The PDK used here is IHP SG13G2 with a modified .lib file: the timing, capacitance and power values were changed, while the .lef, .gds and wire RC files are unchanged. All results below are for the modified .lib, and differ from what the original PDK gives.

===== src/rtl/dff_pipe_pkg.sv =====
// -----------------------------------------------------------------------------
// dff_pipe_pkg
//
// Shared helpers for the _dff_pipe_r register pipeline.
//   clog2()        : ceiling log2, used to size the occupancy counter
//                    (CNT_W = clog2(DEPTH + 1)).
//   depth_legal()  : elaboration-time legality check for the DEPTH parameter.
//   MIN_DEPTH      : smallest legal stage count.
// -----------------------------------------------------------------------------
package dff_pipe_pkg;

  localparam int MIN_DEPTH = 1;

  // Ceiling log2 for elaboration-time sizing. clog2(1) = 0, clog2(5) = 3.
  function automatic int clog2(input int value);
    int result;
    result = 0;
    for (int i = 0; i < 31; i++) begin
      if ((1 << i) < value) begin
        result = i + 1;
      end
    end
    return result;
  endfunction

  // A pipeline without stages has no output register to drive q from.
  function automatic bit depth_legal(input int depth);
    return depth >= MIN_DEPTH;
  endfunction

endpackage


===== src/rtl/_dff_pipe_r_stage.sv =====
// -----------------------------------------------------------------------------
// _dff_pipe_stage
//
// One stage of the _dff_pipe_r pipeline: a WIDTH-bit data register plus its
// valid bit, both cleared by the asynchronous active-low reset.
//
// Ports
//   clk        in   rising-edge clock
//   reset_n    in   asynchronous active-low reset (clears data and valid)
//   load       in   take valid_in/data_in at the next edge
//   flush      in   clear the valid bit at the next edge; data is held
//   valid_in   in   valid bit from the previous stage (or the input transfer)
//   data_in    in   data from the previous stage (or the d port)
//   valid_out  out  registered valid bit
//   data_out   out  registered data
// -----------------------------------------------------------------------------
module _dff_pipe_stage #(
  parameter int WIDTH = 8
) (
  input  logic             clk,
  input  logic             reset_n,
  input  logic             load,
  input  logic             flush,
  input  logic             valid_in,
  input  logic [WIDTH-1:0] data_in,
  output logic             valid_out,
  output logic [WIDTH-1:0] data_out
);

  logic             valid_d;
  logic             valid_q;
  logic [WIDTH-1:0] data_d;
  logic [WIDTH-1:0] data_q;

  always_comb begin
    valid_d = valid_q;
    data_d  = data_q;
    if (flush) begin
      // Flush only invalidates; the data register keeps its old contents.
      valid_d = 1'b0;
    end else if (load) begin
      // Data follows the predecessor even when the incoming valid is 0,
      // so the data path needs no extra enable qualification.
      valid_d = valid_in;
      data_d  = data_in;
    end
  end

  always_ff @(posedge clk or negedge reset_n) begin
    if (!reset_n) begin
      valid_q <= 1'b0;
      data_q  <= '0;
    end else begin
      valid_q <= valid_d;
      data_q  <= data_d;
    end
  end

  assign valid_out = valid_q;
  assign data_out  = data_q;

endmodule


===== src/rtl/_dff_pipe_r.sv =====
// -----------------------------------------------------------------------------
// _dff_pipe_r
//
// WIDTH x DEPTH register pipeline with valid/ready flow control, bubble
// collapsing and synchronous flush. Used as a delay/retiming element that
// tolerates downstream back-pressure without losing or duplicating words.
//
// Handshake: a word moves across an interface on a rising edge exactly when
// valid and ready are both 1 in the cycle before that edge. in_valid/d must be
// held by the producer until in_ready is seen; out_valid/q are held by this
// block until out_ready is seen. in_ready depends combinationally on
// out_ready (it ripples back through the stage chain) and is forced low
// while flush is high.
//
// Parameters
//   WIDTH  data bits per stage (>= 1)
//   DEPTH  number of register stages (>= 1)
//   CNT_W  derived width of count, clog2(DEPTH + 1)
//
// Ports
//   clk        in   rising-edge clock
//   reset_n    in   asynchronous active-low reset
//   flush      in   synchronous clear of every valid bit; no accept that cycle
//   in_valid   in   upstream word present on d
//   in_ready   out  block accepts d this cycle
//   d          in   input data
//   out_valid  out  q holds a valid word
//   out_ready  in   downstream accepts q this cycle
//   q          out  output data (last stage)
//   count      out  number of valid stages (registered)
//
// Build option
//   DFF_PIPE_COUNT_EN  when defined, the occupancy counter is built; when
//                      undefined, count is tied to zero.
// -----------------------------------------------------------------------------
module _dff_pipe_r
  import dff_pipe_pkg::*;
#(
  parameter  int WIDTH = 8,
  parameter  int DEPTH = 4,
  localparam int CNT_W = clog2(DEPTH + 1)
) (
  input  logic             clk,
  input  logic             reset_n,
  input  logic             flush,
  input  logic             in_valid,
  output logic             in_ready,
  input  logic [WIDTH-1:0] d,
  output logic             out_valid,
  input  logic             out_ready,
  output logic [WIDTH-1:0] q,
  output logic [CNT_W-1:0] count
);

  localparam bit DEPTH_OK = depth_legal(DEPTH);

  if (!DEPTH_OK) begin : g_depth_check
    $error("_dff_pipe_r: DEPTH must be at least 1");
  end

  logic             stage_valid [DEPTH];
  logic [WIDTH-1:0] stage_data  [DEPTH];
  logic [DEPTH-1:0] adv;
  logic             push;

  // adv[i] = ~v[i] | adv[i+1], with adv[DEPTH-1] = ~v[DEPTH-1] | out_ready.
  // Unrolled as "some stage at or after i is empty, or the output drains",
  // tracked with a running AND of the valid bits from the output end.
  always_comb begin
    logic full_tail;
    full_tail = 1'b1;
    adv       = '0;
    for (int i = DEPTH - 1; i >= 0; i--) begin
      full_tail = full_tail & stage_valid[i];
      adv[i]    = ~full_tail | out_ready;
    end
  end

  assign in_ready  = adv[0] & ~flush;
  assign push      = in_valid & in_ready;
  assign out_valid = stage_valid[DEPTH-1];
  assign q         = stage_data[DEPTH-1];

  for (genvar i = 0; i < DEPTH; i++) begin : g_stage
    logic             valid_src;
    logic [WIDTH-1:0] data_src;

    if (i == 0) begin : g_head
      // The head valid is the accepted transfer, not raw in_valid.
      assign valid_src = push;
      assign data_src  = d;
    end else begin : g_body
      assign valid_src = stage_valid[i-1];
      assign data_src  = stage_data[i-1];
    end

    _dff_pipe_stage #(
      .WIDTH (WIDTH)
    ) u_stage (
      .clk       (clk),
      .reset_n   (reset_n),
      .load      (adv[i]),
      .flush     (flush),
      .valid_in  (valid_src),
      .data_in   (data_src),
      .valid_out (stage_valid[i]),
      .data_out  (stage_data[i])
    );
  end

`ifdef DFF_PIPE_COUNT_EN
  logic             pop;
  logic [CNT_W-1:0] count_d;
  logic [CNT_W-1:0] count_q;

  assign pop = out_valid & out_ready;

  // Push and pop on the same edge cancel; flush wins over both and matches
  // the valid bits all clearing on that edge.
  always_comb begin
    count_d = count_q;
    if (flush) begin
      count_d = '0;
    end else begin
      count_d = count_q + CNT_W'(push) - CNT_W'(pop);
    end
  end

  always_ff @(posedge clk or negedge reset_n) begin
    if (!reset_n) begin
      count_q <= '0;
    end else begin
      count_q <= count_d;
    end
  end

  assign count = count_q;
`else
  assign count = '0;
`endif

endmodule


===== config.mk =====
export PLATFORM = ihp-sg13g2
export DESIGN_NAME = _dff_pipe_r
export DESIGN_NICKNAME = d
export VERILOG_FILES = /design/src/rtl/dff_pipe_pkg.sv /design/src/rtl/_dff_pipe_r_stage.sv /design/src/rtl/_dff_pipe_r.sv
export SDC_FILE = /design/constraint.sdc
export NUM_CORES = 1
export LEC_CHECK = 0
export BUFFER_PORTS_ARGS = -buffer_cell sg13g2_buf_1
export CORE_MARGIN = 30
export CORE_UTILIZATION = 56
export CTS_BUF_LIST = sg13g2_buf_4 sg13g2_buf_8
export DETAILED_ROUTE_END_ITERATION = 8
export LIB_FILES = /design/modified/sg13g2_stdcell_typ_1p20V_25C.lib
export PLACE_DENSITY = 0.83
export SETUP_SLACK_MARGIN = 0.5
export SYNTH_ARGS = -nofsm -noshare
export SYNTH_HDL_FRONTEND = slang
export SYNTH_SLANG_ARGS = --single-unit

===== constraint.sdc =====
create_clock -name clk -period 0.9 [get_ports clk]
set_input_delay 0.135 -clock clk [delete_from_list [all_inputs] [get_ports clk]]
set_output_delay 0.135 -clock clk [all_outputs]
set_load 0.01 [all_outputs]

===== ihp-sg13g2_excerpts/config.mk =====
# Excerpt of ihp-sg13g2/config.mk
# A value set with ?= is a default, which the design's own settings replace.
export DONT_USE_CELLS += \
sg13g2_lgcp_1 \
sg13g2_sighold \
sg13g2_slgcp_1 \
sg13g2_dfrbp_2
export IO_PLACER_V ?= Metal2
export IO_PLACER_H ?= Metal3
export CORE_MARGIN ?= 17.5
export PLACE_DENSITY ?= 0.65
export MIN_ROUTING_LAYER    ?= Metal2
export MAX_ROUTING_LAYER    ?= Metal5

===== ihp-sg13g2_excerpts/tech.lef =====
# Excerpt of ihp-sg13g2/lef/sg13g2_tech.lef
LAYER Metal2
  TYPE ROUTING ;
  DIRECTION VERTICAL ;
  PITCH 0.48 ;
  WIDTH 0.20 ;
END Metal2
LAYER Metal3
  TYPE ROUTING ;
  DIRECTION HORIZONTAL ;
  PITCH 0.42 ;
  WIDTH 0.20 ;
END Metal3
LAYER Metal4
  TYPE ROUTING ;
  DIRECTION VERTICAL ;
  PITCH 0.48 ;
  WIDTH 0.20 ;
END Metal4
LAYER Metal5
  TYPE ROUTING ;
  DIRECTION HORIZONTAL ;
  PITCH 0.42 ;
  WIDTH 0.20 ;
END Metal5
# Excerpt of ihp-sg13g2/lef/sg13g2_stdcell.lef
SITE CoreSite
  CLASS CORE ;
  SIZE 0.48 BY 3.78 ;
END CoreSite

===== ihp-sg13g2_excerpts/setRC.tcl =====
# Excerpt of ihp-sg13g2/setRC.tcl
# Resistance in kohm and capacitance in pF, per um of wire. Final timing uses extracted values instead.
set_layer_rc -layer Metal2 -resistance 2.53519E-03 -capacitance 1.69121E-04
set_layer_rc -layer Metal3 -resistance 1.54329E-03 -capacitance 1.82832E-04
set_layer_rc -layer Metal4 -resistance 6.31424E-04 -capacitance 1.66454E-04
set_layer_rc -layer Metal5 -resistance 6.84051E-04 -capacitance 8.57431E-05
set_wire_rc -signal -resistance 2.07259E-03 -capacitance 1.73072E-04
set_wire_rc -clock -resistance 2.48603E-03 -capacitance 1.44812E-04

===== ihp-sg13g2_excerpts/modified/cells.lib =====
/* Modified .lib (not the original IHP SG13G2 values) */
/* Excerpt of the modified library that the flow read. Cells: for some kinds of gate, the type with
   the most instances after synthesis (run 1). Some cells of the worst setup path after layout (run
   1) are included. Delay tables are given for some arcs of that path, cut to the rows and columns
   near its slews and loads. The other tables are samples, cut to their first index points.
   Everything else is left out. */
/* /design/modified/sg13g2_stdcell_typ_1p20V_25C.lib (modified) */
library (sg13g2_stdcell_typ_1p20V_25C) {
  delay_model : table_lookup;
  capacitive_load_unit (1,pf);
  leakage_power_unit : "1pW";
  time_unit : "1ns";
  voltage_unit : "1V";
  nom_voltage : 1.2;
  power_lut_template (POWER_7x7ds1) {
    variable_1 : input_transition_time;
    variable_2 : total_output_net_capacitance;
  }
  lu_table_template (TIMING_DELAY_7x7ds1) {
    variable_1 : input_net_transition;
    variable_2 : total_output_net_capacitance;
  }
  power_lut_template (passive_POWER_7x1ds1) {
    variable_1 : input_transition_time;
  }
  cell (sg13g2_a21oi_1) {
    area : 9.072;
    cell_leakage_power : 151.11;
    pin (Y) {
      direction : "output";
      function : "!((A1*A2)+B1)";
    }
    pin (A1) {
      direction : "input";
      capacitance : 0.00370712;
      rise_capacitance : 0.00367268;
      fall_capacitance : 0.00374156;
    }
    pin (A2) {
      direction : "input";
      capacitance : 0.00375087;
      rise_capacitance : 0.00380786;
      fall_capacitance : 0.00369389;
    }
    pin (B1) {
      direction : "input";
      capacitance : 0.0035403;
      rise_capacitance : 0.00362702;
      fall_capacitance : 0.00345358;
    }
  }
  cell (sg13g2_a21oi_2) {
    area : 14.5152;
    pin (Y) {
      direction : "output";
      function : "!((A1*A2)+B1)";
      timing () {
        related_pin : "A1";
        timing_sense : negative_unate;
        timing_type : combinational;
        cell_fall (TIMING_DELAY_7x7ds1) {
          index_1 ("0.0186, 0.0966");
          index_2 ("0.001, 0.0468");
          values ( \
            "0.0292365, 0.108239", \
            "0.0516164, 0.142285" \
          );
        }
      }
    }
    pin (A1) {
      direction : "input";
      capacitance : 0.00715004;
      rise_capacitance : 0.00708248;
      fall_capacitance : 0.00721759;
    }
    pin (A2) {
      direction : "input";
      capacitance : 0.00747874;
      rise_capacitance : 0.00759077;
      fall_capacitance : 0.00736672;
    }
    pin (B1) {
      direction : "input";
      capacitance : 0.00693734;
      rise_capacitance : 0.00711143;
      fall_capacitance : 0.00676323;
    }
  }
  cell (sg13g2_and3_1) {
    area : 12.7008;
    cell_leakage_power : 183.328;
    pin (X) {
      direction : "output";
      function : "(A*B*C)";
    }
    pin (A) {
      direction : "input";
      capacitance : 0.00253572;
      rise_capacitance : 0.0025286;
      fall_capacitance : 0.00254283;
    }
    pin (B) {
      direction : "input";
      capacitance : 0.00251441;
      rise_capacitance : 0.00255653;
      fall_capacitance : 0.00247229;
    }
    pin (C) {
      direction : "input";
      capacitance : 0.00252248;
      rise_capacitance : 0.00257661;
      fall_capacitance : 0.00246835;
    }
  }
  cell (sg13g2_and3_2) {
    area : 12.7008;
    pin (X) {
      direction : "output";
      function : "(A*B*C)";
      timing () {
        related_pin : "A";
        timing_sense : positive_unate;
        timing_type : combinational;
        cell_rise (TIMING_DELAY_7x7ds1) {
          index_1 ("0.0186, 0.0966, 0.174");
          index_2 ("0.001, 0.0468, 0.078");
          values ( \
            "0.11318, 0.202645, 0.248876", \
            "0.148153, 0.238292, 0.284188", \
            "0.17589, 0.267609, 0.31364" \
          );
        }
      }
    }
    pin (A) {
      direction : "input";
      capacitance : 0.00255446;
      rise_capacitance : 0.00255073;
      fall_capacitance : 0.00255819;
    }
    pin (B) {
      direction : "input";
      capacitance : 0.00252396;
      rise_capacitance : 0.00257083;
      fall_capacitance : 0.00247709;
    }
    pin (C) {
      direction : "input";
      capacitance : 0.00252784;
      rise_capacitance : 0.00258596;
      fall_capacitance : 0.00246972;
    }
  }
  cell (sg13g2_buf_1) {
    area : 7.2576;
    cell_leakage_power : 111.42;
    pin (X) {
      direction : "output";
      function : "A";
      internal_power () {
        related_pin : "A";
        rise_power (POWER_7x7ds1) {
          index_1 ("0.0186, 0.0966");
          index_2 ("0.001, 0.0234");
          values ( \
            "0.00314293, 0.00336843", \
            "0.00299368, 0.00317851" \
          );
        }
      }
    }
    pin (A) {
      direction : "input";
      capacitance : 0.00316875;
      rise_capacitance : 0.00320982;
      fall_capacitance : 0.00312767;
    }
  }
  cell (sg13g2_buf_2) {
    area : 9.072;
    pin (X) {
      direction : "output";
      function : "A";
      timing () {
        related_pin : "A";
        timing_sense : positive_unate;
        timing_type : combinational;
        cell_fall (TIMING_DELAY_7x7ds1) {
          index_1 ("0.0186, 0.0966");
          index_2 ("0.001, 0.0468");
          values ( \
            "0.040902, 0.0821206", \
            "0.0652102, 0.1073" \
          );
        }
      }
    }
    pin (A) {
      direction : "input";
      capacitance : 0.00366696;
      rise_capacitance : 0.0037282;
      fall_capacitance : 0.00360573;
    }
  }
  cell (sg13g2_dfrbpq_1) {
    area : 48.9888;
    cell_leakage_power : 704.512;
    pin (Q) {
      direction : "output";
      function : "IQ";
    }
    pin (CLK) {
      direction : "input";
      capacitance : 0.00404373;
      rise_capacitance : 0.00433525;
      fall_capacitance : 0.00370363;
      internal_power () {
        rise_power (passive_POWER_7x1ds1) {
          index_1 ("0.0186, 0.0966");
          values ( \
            "0.0112677, 0.0108737" \
          );
        }
      }
    }
    pin (D) {
      direction : "input";
      capacitance : 0.00207265;
      rise_capacitance : 0.00205791;
      fall_capacitance : 0.00208739;
    }
    pin (RESET_B) {
      direction : "input";
      capacitance : 0.00742652;
      rise_capacitance : 0.00744102;
      fall_capacitance : 0.00741443;
    }
    ff (IQ,IQN) {
      clear : "RESET_B'";
      clocked_on : "CLK";
      next_state : "D";
    }
  }
  cell (sg13g2_dfrbpq_2) {
    area : 50.8032;
    pin (Q) {
      direction : "output";
      function : "IQ";
      timing () {
        related_pin : "CLK";
        timing_sense : non_unate;
        timing_type : rising_edge;
        cell_rise (TIMING_DELAY_7x7ds1) {
          index_1 ("0.0186, 0.0966");
          index_2 ("0.001, 0.0468, 0.078");
          values ( \
            "0.123934, 0.177041, 0.209275", \
            "0.151721, 0.204821, 0.23703" \
          );
        }
      }
    }
    pin (CLK) {
      direction : "input";
      capacitance : 0.00405743;
      rise_capacitance : 0.00434944;
      fall_capacitance : 0.00371674;
    }
    pin (D) {
      direction : "input";
      capacitance : 0.00207799;
      rise_capacitance : 0.00206346;
      fall_capacitance : 0.00209253;
    }
    pin (RESET_B) {
      direction : "input";
      capacitance : 0.00749085;
      rise_capacitance : 0.00750598;
      fall_capacitance : 0.00747825;
    }
    ff (IQ,IQN) {
      clear : "RESET_B'";
      clocked_on : "CLK";
      next_state : "D";
    }
  }
  cell (sg13g2_inv_1) {
    area : 5.4432;
    cell_leakage_power : 96.3949;
    pin (Y) {
      direction : "output";
      function : "!(A)";
      timing () {
        related_pin : "A";
        timing_sense : negative_unate;
        timing_type : combinational;
        cell_rise (TIMING_DELAY_7x7ds1) {
          index_1 ("0.0186, 0.0966");
          index_2 ("0.001, 0.0234");
          values ( \
            "0.0158348, 0.0653706", \
            "0.0306717, 0.0980818" \
          );
        }
      }
    }
    pin (A) {
      direction : "input";
      capacitance : 0.00361299;
      rise_capacitance : 0.00367819;
      fall_capacitance : 0.00354779;
    }
  }
  cell (sg13g2_mux2_1) {
    area : 18.144;
    cell_leakage_power : 179.827;
    pin (X) {
      direction : "output";
      function : "(!S*A0)+(S*A1)";
      timing () {
        related_pin : "A0";
        timing_sense : positive_unate;
        timing_type : combinational;
        cell_rise (TIMING_DELAY_7x7ds1) {
          index_1 ("0.0186, 0.0966, 0.174");
          index_2 ("0.001, 0.0234, 0.039");
          values ( \
            "0.0536561, 0.101618, 0.131766", \
            "0.0777754, 0.125964, 0.156177", \
            "0.0941884, 0.142983, 0.173293" \
          );
        }
      }
      internal_power () {
        related_pin : "S";
        rise_power (POWER_7x7ds1) {
          index_1 ("0.0186, 0.0966, 0.174");
          index_2 ("0.001, 0.0234, 0.039");
          values ( \
            "0.00925831, 0.00964652, 0.00967457", \
            "0.00916514, 0.00953366, 0.00959323", \
            "0.00913331, 0.00942962, 0.00949246" \
          );
        }
      }
    }
    pin (A0) {
      direction : "input";
      capacitance : 0.00325324;
      rise_capacitance : 0.00330292;
      fall_capacitance : 0.00320355;
    }
    pin (A1) {
      direction : "input";
      capacitance : 0.00337499;
      rise_capacitance : 0.00342447;
      fall_capacitance : 0.00332551;
    }
    pin (S) {
      direction : "input";
      capacitance : 0.00590886;
      rise_capacitance : 0.00596301;
      fall_capacitance : 0.00585472;
    }
  }
  cell (sg13g2_nand2b_1) {
    area : 9.072;
    cell_leakage_power : 186.496;
    pin (Y) {
      direction : "output";
      function : "!(!A_N*B)";
      timing () {
        related_pin : "A_N";
        timing_sense : positive_unate;
        timing_type : combinational;
        cell_rise (TIMING_DELAY_7x7ds1) {
          index_1 ("0.0186, 0.0966, 0.174");
          index_2 ("0.001, 0.0234");
          values ( \
            "0.0442764, 0.0999286", \
            "0.0726249, 0.128762", \
            "0.0905037, 0.147155" \
          );
        }
      }
    }
    pin (A_N) {
      direction : "input";
      capacitance : 0.00269062;
      rise_capacitance : 0.00272652;
      fall_capacitance : 0.00265471;
    }
    pin (B) {
      direction : "input";
      capacitance : 0.00363044;
      rise_capacitance : 0.00377245;
      fall_capacitance : 0.00348845;
    }
  }
  cell (sg13g2_nor2_1) {
    area : 7.2576;
    cell_leakage_power : 62.1926;
    pin (Y) {
      direction : "output";
      function : "!(A+B)";
    }
    pin (A) {
      direction : "input";
      capacitance : 0.00443939;
      rise_capacitance : 0.00439778;
      fall_capacitance : 0.004481;
    }
    pin (B) {
      direction : "input";
      capacitance : 0.00426183;
      rise_capacitance : 0.00436944;
      fall_capacitance : 0.0041542;
    }
  }
  cell (sg13g2_nor2b_2) {
    area : 12.7008;
    pin (Y) {
      direction : "output";
      function : "!(A+!B_N)";
      timing () {
        related_pin : "B_N";
        timing_sense : positive_unate;
        timing_type : combinational;
        cell_rise (TIMING_DELAY_7x7ds1) {
          index_1 ("0.0186, 0.0966");
          index_2 ("0.001, 0.0468");
          values ( \
            "0.0636314, 0.173325", \
            "0.094433, 0.204223" \
          );
        }
      }
    }
    pin (A) {
      direction : "input";
      capacitance : 0.00828061;
      rise_capacitance : 0.00850885;
      fall_capacitance : 0.00805238;
    }
    pin (B_N) {
      direction : "input";
      capacitance : 0.00391349;
      rise_capacitance : 0.00397853;
      fall_capacitance : 0.00384844;
    }
  }
  cell (sg13g2_tielo) {
    area : 7.2576;
    cell_leakage_power : 60.7404;
    pin (L_LO) {
      direction : "output";
      function : "0";
    }
  }
}

Results with the modified .lib:
The excerpt's cells in the synthesized netlist (run 1)
{ "synth_cell_usage": {"columns": ["cell", "n", "area_um2"], "rows": [
  ["dfrbpq_1", 36, 1763.6],
  ["mux2_1", 32, 580.6],
  ["buf_1", 5, 36.3],
  ["nor2_1", 5, 36.3],
  ["a21oi_1", 2, 18.1],
  ["a21oi_2", 1, 14.5],
  ["and3_1", 1, 12.7],
  ["nor2b_2", 1, 12.7],
  ["nand2b_1", 1, 9.1],
  ["tielo", 1, 7.3],
  ["inv_1", 1, 5.4],
  ["other types (3)", 4, 43.5],
  ["all cells", 90, 2540.2]
]} }

Worst setup path after layout (run 1), arc by arc
Loads are pin plus wire capacitance. Wire resistance can move a delay away from a plain table lookup.
{ "layout_launch": {"kind": "flip-flop to output port", "launch_clk_at_ns": 0.1468} }
{ "layout_arcs": {"columns": ["cell", "pins", "edges", "wire_delay_in_ns", "input_transition_ns", "output_load_pF", "cell_delay_ns", "out_arrival_ns"], "rows": [
  ["dfrbpq_2", "CLK to Q", "rise to rise", 0.0000, 0.0287, 0.0079, 0.1356, 0.2823],
  ["nor2b_2", "B_N to Y", "rise to rise", 0.0000, 0.0231, 0.0097, 0.0863, 0.3686],
  ["and3_2", "A to X", "rise to rise", 0.0001, 0.0459, 0.0170, 0.1567, 0.5255],
  ["a21oi_2", "A1 to Y", "rise to fall", 0.0002, 0.0594, 0.0081, 0.0542, 0.5798],
  ["buf_2", "A to X", "fall to fall", 0.0001, 0.0419, 0.0137, 0.0595, 0.6394]
]} }
{ "layout_path_end": {"arrival_ns": 0.6397, "t_required_ns": 0.7650, "slack_ns": 0.1253} }

Results with the modified .lib:
==> results of run 1 <==
-- flip-flops by register name, indices dropped and copies added, names as in the netlist --
register                   flops
g_stage.u_stage.valid_out      4
g_stage.u_stage.data_out      32
-- report_power, final --
part           switching (mW)  internal (mW)
clock network           0.440          0.216
logic                   0.161          0.205
registers              0.0914           2.51
total                   0.692           2.93
-- per-stage QoR --
stage | worst slack [ns] | std cells | utilization | cell area (sq um)
global placement | 0.0909 | 116 | 0.636 | 2730
finish | 0.125 | 148 | 0.733 | 3140
CTS | 0.115 | 144 | 0.718 | 3080
detailed placement | 0.0694 | 116 | 0.636 | 2730
global route | 0.0932 | 148 | 0.733 | 3140
floorplan | 0.129 | 92 | - | 2570
-- cell type report --
cell class / count / area [sq um] / area share
clock buffer: 9 / 131 / 0.0415
clock inverter: 4 / 21.8 / 0.00692
inverter: 1 / 5.44 / 0.00173
multi-input combinational: 46 / 722 / 0.230
sequential: 36 / 1770 / 0.563
tie: 3 / 21.8 / 0.00692
timing repair buffer: 49 / 472 / 0.150
-- cells in the final DEF, fill, tap and decap left out, drive strengths merged --
cell     n
dfrbpq  36
nor2     7
and3     1
buf     58
nor2b    1
nand2b   1
nand2    1
inv      5
a21oi    3
tielo    3
mux2    32
-- logic make-up (layout without fill, tap and decap cells) --
group                  count (synthesis)  in the layout  synth area share
AO/OA/AOI/OAI                          3              3            0.0129
buffers and inverters                  7             63            0.0221
other                                  1              3           0.00286
multiplexers                          32             32             0.229
flip-flops                            36             36             0.694
AND/OR/NAND/NOR                       11             11            0.0393
-- what timing repair did --
action	in CTS	in global routing
hold buffers	0	0
setup buffers	15	4
endpoints found under the setup margin	46	54
resized for setup	20	6
pin swaps	2	1
-- path summary, 6_finish.rpt --
check,depth (start not counted),slack [ns],to
hold reg to reg,2,0.23,g_stage[2].u_stage.valid_out$_DFFE_PN0P_
hold / removal,3,0.10,g_stage[0].u_stage.valid_out$_DFFE_PN0P_
min in group asynchronous,2,0.28,g_stage[1].u_stage.data_out[7]$_DFFE_PN0P_
setup reg to reg,7,0.13,g_stage[1].u_stage.data_out[4]$_DFFE_PN0P_
max in group asynchronous,2,0.53,g_stage[0].u_stage.data_out[0]$_DFFE_PN0P_
setup / recovery,4,0.13,in_ready
-- routing by layer --
layer	part of all wire	vias to the layer above	wire [um]
Metal1	-	449	-
Metal2	0.53	320	1930
Metal3	0.47	2	1700
Metal4	0.0030	0	11
Metal5	0	-	0
-- worst register-to-register path: cells and delay by family (launching register included) --
kind,cells,stage delay (ns)
multiplexers,1,0.09
buffers and inverters,3,0.18
flip-flops,1,0.14
AND/OR/NAND/NOR,3,0.29
==> flow_metrics.py, run 1 <==
metrics = {
    "power_and_ir_drop": {
        "ir_worst_vdd_uv": 8440,
        "powerDensity_mw_per_mm2": 1150,
        "power_mw": 3.62,
        "leakagePower_nw": 105,
    },
    "global_routing": {
        "grt_pass1_wl_um": 5610,
        "use_metal3": 0.0550,
        "busiest_layer": "Metal2",
        "antenna_found_initial": 0,
        "use_metal4": 0,
        "grt_overflow": 0,
        "grt_pass1_vias": 867,
        "grt_max_degree": 9,
        "grt_usage": 0.0334,
        "global_route.usage.metal2": 0.0813,
    },
    "logic_synthesis": {
        "synth_area_per_cell_sq_um": 28.2,
        "synth_area_leaders": "dfrbpq_1 (69%), mux2_1 (23%), buf_1 (1.4%), nor2_1 (1.4%), nor2_2 (0.86%)",
        "synthCells": 90,
        "synth_seq_cells": 36,
        "synth_cell_types": 14,
        "ys_top_cells_by_count": "dfrbpq_1 (36), mux2_1 (32), buf_1 (5), nor2_1 (5)",
        "yosysTopAreaCellShare": 0.694,
        "synth_largest_area_cell": "dfrbpq_1",
        "synthMostInstantiatedCell": "dfrbpq_1",
        "yosys_warnings": 1,
        "synth_area_sq_mm": 0.00254,
        "ys_seq_area_frac": 0.694,
        "synth-main-ff-cell": "dfrbpq_1",
    },
    "hold_path": {
        "worstHoldStart": "in_valid",
        "hold_path_class": "in -> reg",
    },
    "sta": {
        "min_period_ns": 0.775,
        "rsz0062_at_grt": "true",
        "fmax_ghz": 1.29,
        "drv_slew": 0,
        "setup_viol": 0,
        "tightest_slew_ns": 0.179,
        "drv_fanout": 0,
        "relSlewSlack": 0.929,
        "hold_violations": 0,
        "skew_ns": 0.00219,
        "timing.final.crit_share": 0.861,
        "fin_hold_ws_ns": 0.105,
        "finalSetupTns_ns": 0,
    },
    "routing": {
        "vias": 771,
        "routed_via_density": 5.21,
        "drt_iter0_drc": 19,
        "postRouteAntennaNets": 0,
        "drc": 0,
        "drt_first_pass_iters": 4,
        "detail_route.wl_per_cell_um": 24.6,
        "routed_wl_um": 3640,
    },
    "critical_path": {
        "startpoint": "g_stage[3].u_stage.valid_out$_DFFE_PN0P_",
        "r2r-start": "g_stage[3].u_stage.valid_out$_DFFE_PN0P_",
        "crit_chain": "nor2b_2 > and3_2 > a21oi_2 > buf_2",
        "worst-setup-path-type": "reg -> out",
        "crit_family": "simple AND/OR/NAND/NOR gates",
        "cp_slowest_stage_delay_ns": 0.16,
        "cp.required_ns": 0.76,
        "cp-end-kind": "output port",
        "cp_data_arrival_time_ns": 0.64,
        "cp_max_fo": 2,
        "start_kind": "flop",
        "path_buf_inv": 1,
        "slowest_stage": "and3_2",
    },
    "clock_tree": {
        "cts_sinks": 36,
        "clock_latency_ns": 0.15,
        "cts_tree": "built",
        "cts_buffers": 9,
        "path_clk_slew_ns": 0.03,
        "cts_max_level": 3,
        "clockBufferDepth": 2,
        "cts-root-buf": "buf_4",
    },
    "die": {
        "fp.dieH_um": 127,
        "ios": 26,
        "taps": 0,
        "die_area_sq_mm": 0.0162,
        "die_w_um": 127,
        "rows": 17,
        "start_util": 0.592,
        "core_sq_mm": 0.00429,
    },
    "placement": {
        "port-buffer-count": 22,
        "place_congestion": 0.493,
        "place_hpwl_um": 2770,
    },
    "cells_and_area": {
        "fillers": 173,
        "area_growth_pct": 23.8,
        "drive_gt1_frac": 0.257,
        "diodes": 0,
        "nets": 159,
    },
    "outcome": {
        "status": "finished, final reports clean",
    },
    "flow_run": {
        "cap_violations": 0,
    },
}
Power figures use the tool's default switching activity.
==> run 2: changes to the inputs <==
--- a/config.mk
+++ b/config.mk
@@ -7,11 +7,11 @@
 export LEC_CHECK = 0
 export BUFFER_PORTS_ARGS = -buffer_cell sg13g2_buf_1
 export CORE_MARGIN = 30
-export CORE_UTILIZATION = 56
+export CORE_UTILIZATION = 60
 export CTS_BUF_LIST = sg13g2_buf_4 sg13g2_buf_8
 export DETAILED_ROUTE_END_ITERATION = 8
 export LIB_FILES = /design/modified/sg13g2_stdcell_typ_1p20V_25C.lib
-export PLACE_DENSITY = 0.83
+export PLACE_DENSITY = 0.88
 export SETUP_SLACK_MARGIN = 0.5
 export SYNTH_ARGS = -nofsm -noshare
 export SYNTH_HDL_FRONTEND = slang
==> constraint.sdc (replaced) <==
create_clock -name clk -period 1 [get_ports clk]
set_input_delay 0.15 -clock clk [delete_from_list [all_inputs] [get_ports clk]]
set_output_delay 0.15 -clock clk [all_outputs]
set_load 0.01 [all_outputs]
Results with the modified .lib:
==> flow_metrics.py, run 2 (same netlist as run 1, synthesis figures left out) <==
metrics = {
    "cells_and_area": {
        "largest_reg_flops": 32,
        "fillers": 156,
        "finalCoreUtilization": 0.753,
        "nets": 162,
        "layout_common_cells": "buf_1 (33), mux2_1 (32), dfrbpq_1 (32), buf_2 (15), buf_4 (10)",
        "layout_commonest_cell": "buf_1",
        "fin_cells": 151,
        "area_growth_pct": 23.5,
        "diodes": 0,
        "drive_gt1_frac": 0.265,
    },
    "placement": {
        "place_congestion": 0.491,
        "dp.cells": 116,
        "port-buffer-count": 22,
        "place_ws_ns": 0.110,
        "place_hpwl_um": 2940,
    },
    "clock_tree": {
        "cts_buffers": 9,
        "clock_latency_ns": 0.15,
        "cts_tree": "built",
        "path_clk_slew_ns": 0.03,
        "cts_sinks": 36,
        "cts_max_level": 3,
        "cts_hold_buf": 0,
        "cts-root-buf": "buf_4",
        "clockBufferDepth": 2,
    },
    "outcome": {
        "status": "finished, final reports clean",
    },
    "die": {
        "die_w_um": 125,
        "fp.dieH_um": 125,
        "die_area_sq_mm": 0.0156,
        "ios": 26,
        "start_util": 0.610,
        "taps": 0,
        "core_sq_mm": 0.00416,
        "rows": 17,
    },
    "sta": {
        "drv_fanout": 0,
        "drv_slew": 0,
        "final.setup.worst_slack_ns": 0.203,
        "hold_violations": 0,
        "rsz0062_at_grt": "true",
        "relSlewSlack": 0.922,
        "skew_ns": 0.00183,
        "timing.final.crit_share": 0.797,
        "tightest_slew_ns": 0.195,
        "fmax_ghz": 1.25,
        "finalSetupTns_ns": 0,
        "setup_viol": 0,
        "min_period_ns": 0.797,
    },
    "global_routing": {
        "grt_pass1_wl_um": 6000,
        "grt_usage": 0.0371,
        "antenna_found_initial": 0,
        "grt_max_degree": 9,
        "grt_pass1_vias": 898,
        "grt_overflow": 0,
    },
    "routing": {
        "postRouteAntennaNets": 0,
        "routed_wl_um": 3960,
        "drt_iter0_drc": 47,
        "drt_first_pass_iters": 4,
        "wl_metal4_um": 141,
        "top_layer": "Metal4",
        "wl_metal3_um": 1690,
        "routed_via_density": 5.47,
        "detail_route.wl_per_cell_um": 26.2,
        "vias": 826,
        "routedLengthmetal2_um": 2130,
        "drc": 0,
    },
    "power_and_ir_drop": {
        "ir_worst_vdd_uv": 6530,
        "powerDensity_mw_per_mm2": 1040,
        "power_mw": 3.27,
        "leakagePower_nw": 98.0,
    },
    "critical_path": {
        "cp.required_ns": 1.06,
        "cp_max_fo": 8,
        "cp_data_arrival_time_ns": 0.86,
        "worst-setup-path-type": "reg -> reg",
        "cp-end-kind": "flop",
        "start_kind": "flop",
    },
    "flow_run": {
        "cap_violations": 0,
    },
    "hold_path": {
        "hold_path_class": "in -> reg",
    },
}
-- run 2: final timing paths --
kind | start | end | slack [ns] | cells past startpoint
max in group asynchronous | reset_n | g_stage[2].u_stage.data_out[2]$_DFFE_PN0P_ | 0.59 | 2
setup reg to reg | g_stage[3].u_stage.valid_out$_DFFE_PN0P_ | g_stage[1].u_stage.data_out[2]$_DFFE_PN0P_ | 0.20 | 8
hold / removal | in_valid | g_stage[0].u_stage.valid_out$_DFFE_PN0P_ | 0.13 | 3
hold reg to reg | g_stage[0].u_stage.data_out[0]$_DFFE_PN0P_ | g_stage[1].u_stage.data_out[0]$_DFFE_PN0P_ | 0.23 | 1
setup / recovery | g_stage[3].u_stage.valid_out$_DFFE_PN0P_ | g_stage[1].u_stage.data_out[2]$_DFFE_PN0P_ | 0.20 | 8
min in group asynchronous | reset_n | g_stage[2].u_stage.data_out[6]$_DFFE_PN0P_ | 0.19 | 1
-- run 2: stage by stage --
| step | hold slack (ns) | instance area (sq um) |
|---|---|---|
| CTS | 0.123 | 3050 |
| finish | 0.125 | 3140 |
| floorplan | 0.201 | 2580 |
| global route | 0.114 | 3140 |
| global placement | 0.209 | 2720 |
| detailed placement | 0.223 | 2720 |
-- run 2: layer usage --
layer / vias to the layer above / GRT usage
Metal1: 453 / -
Metal2: 363 / 0.0951
Metal3: 10 / 0.0576
Metal4: 0 / 0
Metal5: - / 0
-- run 2: final cells by class --
| class | instances | area (sq um) | share of cell area |
|---|---|---|---|
| Clock buffer | 9 | 131 | 0.0416 |
| Clock inverter | 4 | 21.8 | 0.00694 |
| Timing Repair Buffer | 52 | 461 | 0.147 |
| Inverter | 1 | 5.44 | 0.00174 |
| Multi-Input combinational cell | 46 | 726 | 0.231 |
| Sequential cell | 36 | 1770 | 0.564 |
| Tie cell | 3 | 21.8 | 0.00694 |
-- run 2: timing repair --
| action | in CTS | in global routing |
|---|---|---|
| gates resized for setup | 19 | 8 |
| pin swaps | 2 | 1 |
| setup buffers | 14 | 8 |
| endpoints found under the setup margin | 45 | 46 |
-- run 2: worst max-delay path, cell delays in order, from the launching register on --
cell and delay [ns]:
dfrbpq_2 0.14, nor2b_2 0.09, and3_2 0.15, buf_1 0.05, buf_1 0.04, buf_2 0.05, nor2_2 0.04, buf_8 0.06
mux2_1 0.09
-- run 2: report_power, final --
part | internal (mW) | total [mW] | switching, mW
Combinational | 0.176 | 0.323 | 0.148
Sequential | 2.26 | 2.34 | 0.0855
Clock | 0.195 | 0.599 | 0.404
==> run 3: changes to the inputs <==
--- a/config.mk
+++ b/config.mk
@@ -7,11 +7,11 @@
 export LEC_CHECK = 0
 export BUFFER_PORTS_ARGS = -buffer_cell sg13g2_buf_1
 export CORE_MARGIN = 30
-export CORE_UTILIZATION = 60
+export CORE_UTILIZATION = 56
 export CTS_BUF_LIST = sg13g2_buf_4 sg13g2_buf_8
 export DETAILED_ROUTE_END_ITERATION = 8
 export LIB_FILES = /design/modified/sg13g2_stdcell_typ_1p20V_25C.lib
-export PLACE_DENSITY = 0.88
+export PLACE_DENSITY = 0.83
 export SETUP_SLACK_MARGIN = 0.5
 export SYNTH_ARGS = -nofsm -noshare
 export SYNTH_HDL_FRONTEND = slang
==> constraint.sdc (replaced) <==
create_clock -name clk -period 0.8 [get_ports clk]
set_input_delay 0.12 -clock clk [delete_from_list [all_inputs] [get_ports clk]]
set_output_delay 0.12 -clock clk [all_outputs]
set_load 0.01 [all_outputs]
Results with the modified .lib:
==> flow_metrics.py, run 3 (same netlist as run 1, synthesis figures left out) <==
metrics = {
    "sta": {
        "drv_fanout": 0,
        "fmax_ghz": 1.32,
        "drv_slew": 0,
        "min_period_ns": 0.758,
        "rsz0062_at_grt": "true",
        "finalSetupTns_ns": 0,
        "tightest_slew_ns": 0.164,
        "hold_violations": 0,
        "skew_ns": 0.00242,
        "final.setup.worst_slack_ns": 0.0418,
        "relSlewSlack": 0.935,
        "timing.final.crit_share": 0.948,
        "fin_hold_ws_ns": 0.0982,
        "setup_viol": 0,
    },
    "critical_path": {
        "crit_family": "simple AND/OR/NAND/NOR gates",
        "start_kind": "flop",
        "cp_slowest_stage_delay_ns": 0.15,
        "crit_cells": 7,
        "worst-setup-path-type": "reg -> reg",
        "crit_chain": "nor2b_2 > and3_2 > buf_1 > buf_2 > nor2_2 > buf_8 > mux2_1",
        "slowest_stage": "and3_2",
        "r2r.worst_path.cells": 7,
        "cp_data_arrival_time_ns": 0.82,
        "cp-end-kind": "flop",
        "path_buf_inv": 3,
        "cp_max_fo": 8,
        "r2r_slack_ns": 0.04,
        "cp.required_ns": 0.86,
    },
    "clock_tree": {
        "clockBufferDepth": 2,
        "clock_latency_ns": 0.15,
        "cts_max_level": 3,
        "cts-root-buf": "buf_4",
        "cts_tree": "built",
        "cts_buffers": 9,
        "cts_sinks": 36,
        "path_clk_slew_ns": 0.03,
    },
    "routing": {
        "routed_via_density": 5.34,
        "drc": 0,
        "detail_route.wl_per_cell_um": 26.9,
        "postRouteAntennaNets": 0,
        "vias": 801,
        "drt_first_pass_iters": 3,
        "routed_wl_um": 4030,
        "drt_iter0_drc": 28,
    },
    "die": {
        "fp.dieH_um": 127,
        "ios": 26,
        "taps": 0,
        "rows": 17,
        "core_sq_mm": 0.00429,
        "die_area_sq_mm": 0.0162,
        "die_w_um": 127,
        "start_util": 0.592,
    },
    "cells_and_area": {
        "area_growth_pct": 27.1,
        "final_area_sq_mm": 0.00323,
        "diodes": 0,
        "layout_common_cells": "mux2_1 (32), dfrbpq_1 (31), buf_1 (27), buf_2 (13), buf_4 (11)",
        "fillers": 161,
        "drive_gt1_frac": 0.300,
        "largest_reg_flops": 32,
        "finalCoreUtilization": 0.753,
        "nets": 161,
        "fin_cells": 150,
        "layout_commonest_cell": "mux2_1",
    },
    "hold_path": {
        "hold_path_class": "in -> reg",
        "holdPathStages": 3,
    },
    "power_and_ir_drop": {
        "power_mw": 4.13,
        "powerDensity_mw_per_mm2": 1280,
        "ir_worst_vdd_uv": 3540,
        "leakagePower_nw": 104,
    },
    "global_routing": {
        "grt_overflow": 0,
        "antenna_found_initial": 0,
        "grt_pass1_vias": 932,
        "grt_max_degree": 9,
        "grt_usage": 0.0368,
        "grt_pass1_wl_um": 6240,
    },
    "flow_run": {
        "cap_violations": 0,
    },
    "placement": {
        "place_ws_ns": 0.0602,
        "place_congestion": 0.501,
        "placed_cell_area_sq_mm": 0.00278,
        "place_hpwl_um": 3000,
        "dp.cells": 118,
        "port-buffer-count": 22,
    },
    "outcome": {
        "status": "finished, final reports clean",
    },
}
==> run 3: report_power, final <==
group,total (mW),internal [mW],switching (mW)
clock network,0.743,0.243,0.500
logic,0.440,0.248,0.192
registers,2.94,2.83,0.114
==> run 3: worst min-delay path: stages <==
cell and delay [ns]:
buf_1 0.04, a21oi_2 0.03, nor2_1 0.02
==> run 3: worst paths after layout <==
kind,from,to
setup / recovery,g_stage[3].u_stage.valid_out$_DFFE_PN0P_,g_stage[1].u_stage.data_out[5]$_DFFE_PN0P_
min in group asynchronous,reset_n,g_stage[0].u_stage.data_out[0]$_DFFE_PN0P_
max in group asynchronous,reset_n,g_stage[0].u_stage.valid_out$_DFFE_PN0P_
hold / removal,in_valid,g_stage[0].u_stage.valid_out$_DFFE_PN0P_
setup reg to reg,g_stage[3].u_stage.valid_out$_DFFE_PN0P_,g_stage[1].u_stage.data_out[5]$_DFFE_PN0P_
hold reg to reg,g_stage[2].u_stage.data_out[4]$_DFFE_PN0P_,g_stage[3].u_stage.data_out[4]$_DFFE_PN0P_
==> run 3: cell type report <==
cell class	count	area, sq um	share of cell area
flip-flops and latches	36	1770	0.549
multi-input cells	46	722	0.224
repair buffers	51	555	0.172
clock buffers	9	131	0.0404
clock inverters	4	21.8	0.00674
tie cells	3	21.8	0.00674
inverters	1	5.44	0.00169
==> run 3: what timing repair did <==
item	4_1_cts	5_1_grt
endpoints found under the setup margin	74	58
setup buffers	17	2
pin swaps	3	0
hold buffers	0	0
gates resized for setup	27	7
==> run 3: routing by layer <==
layer / wire [um] / share of wire / GRT usage
Metal5: 0 / 0 / 0
Metal4: 16 / 0.0040 / 0
Metal3: 1710 / 0.42 / 0.0539
Metal2: 2300 / 0.57 / 0.0982
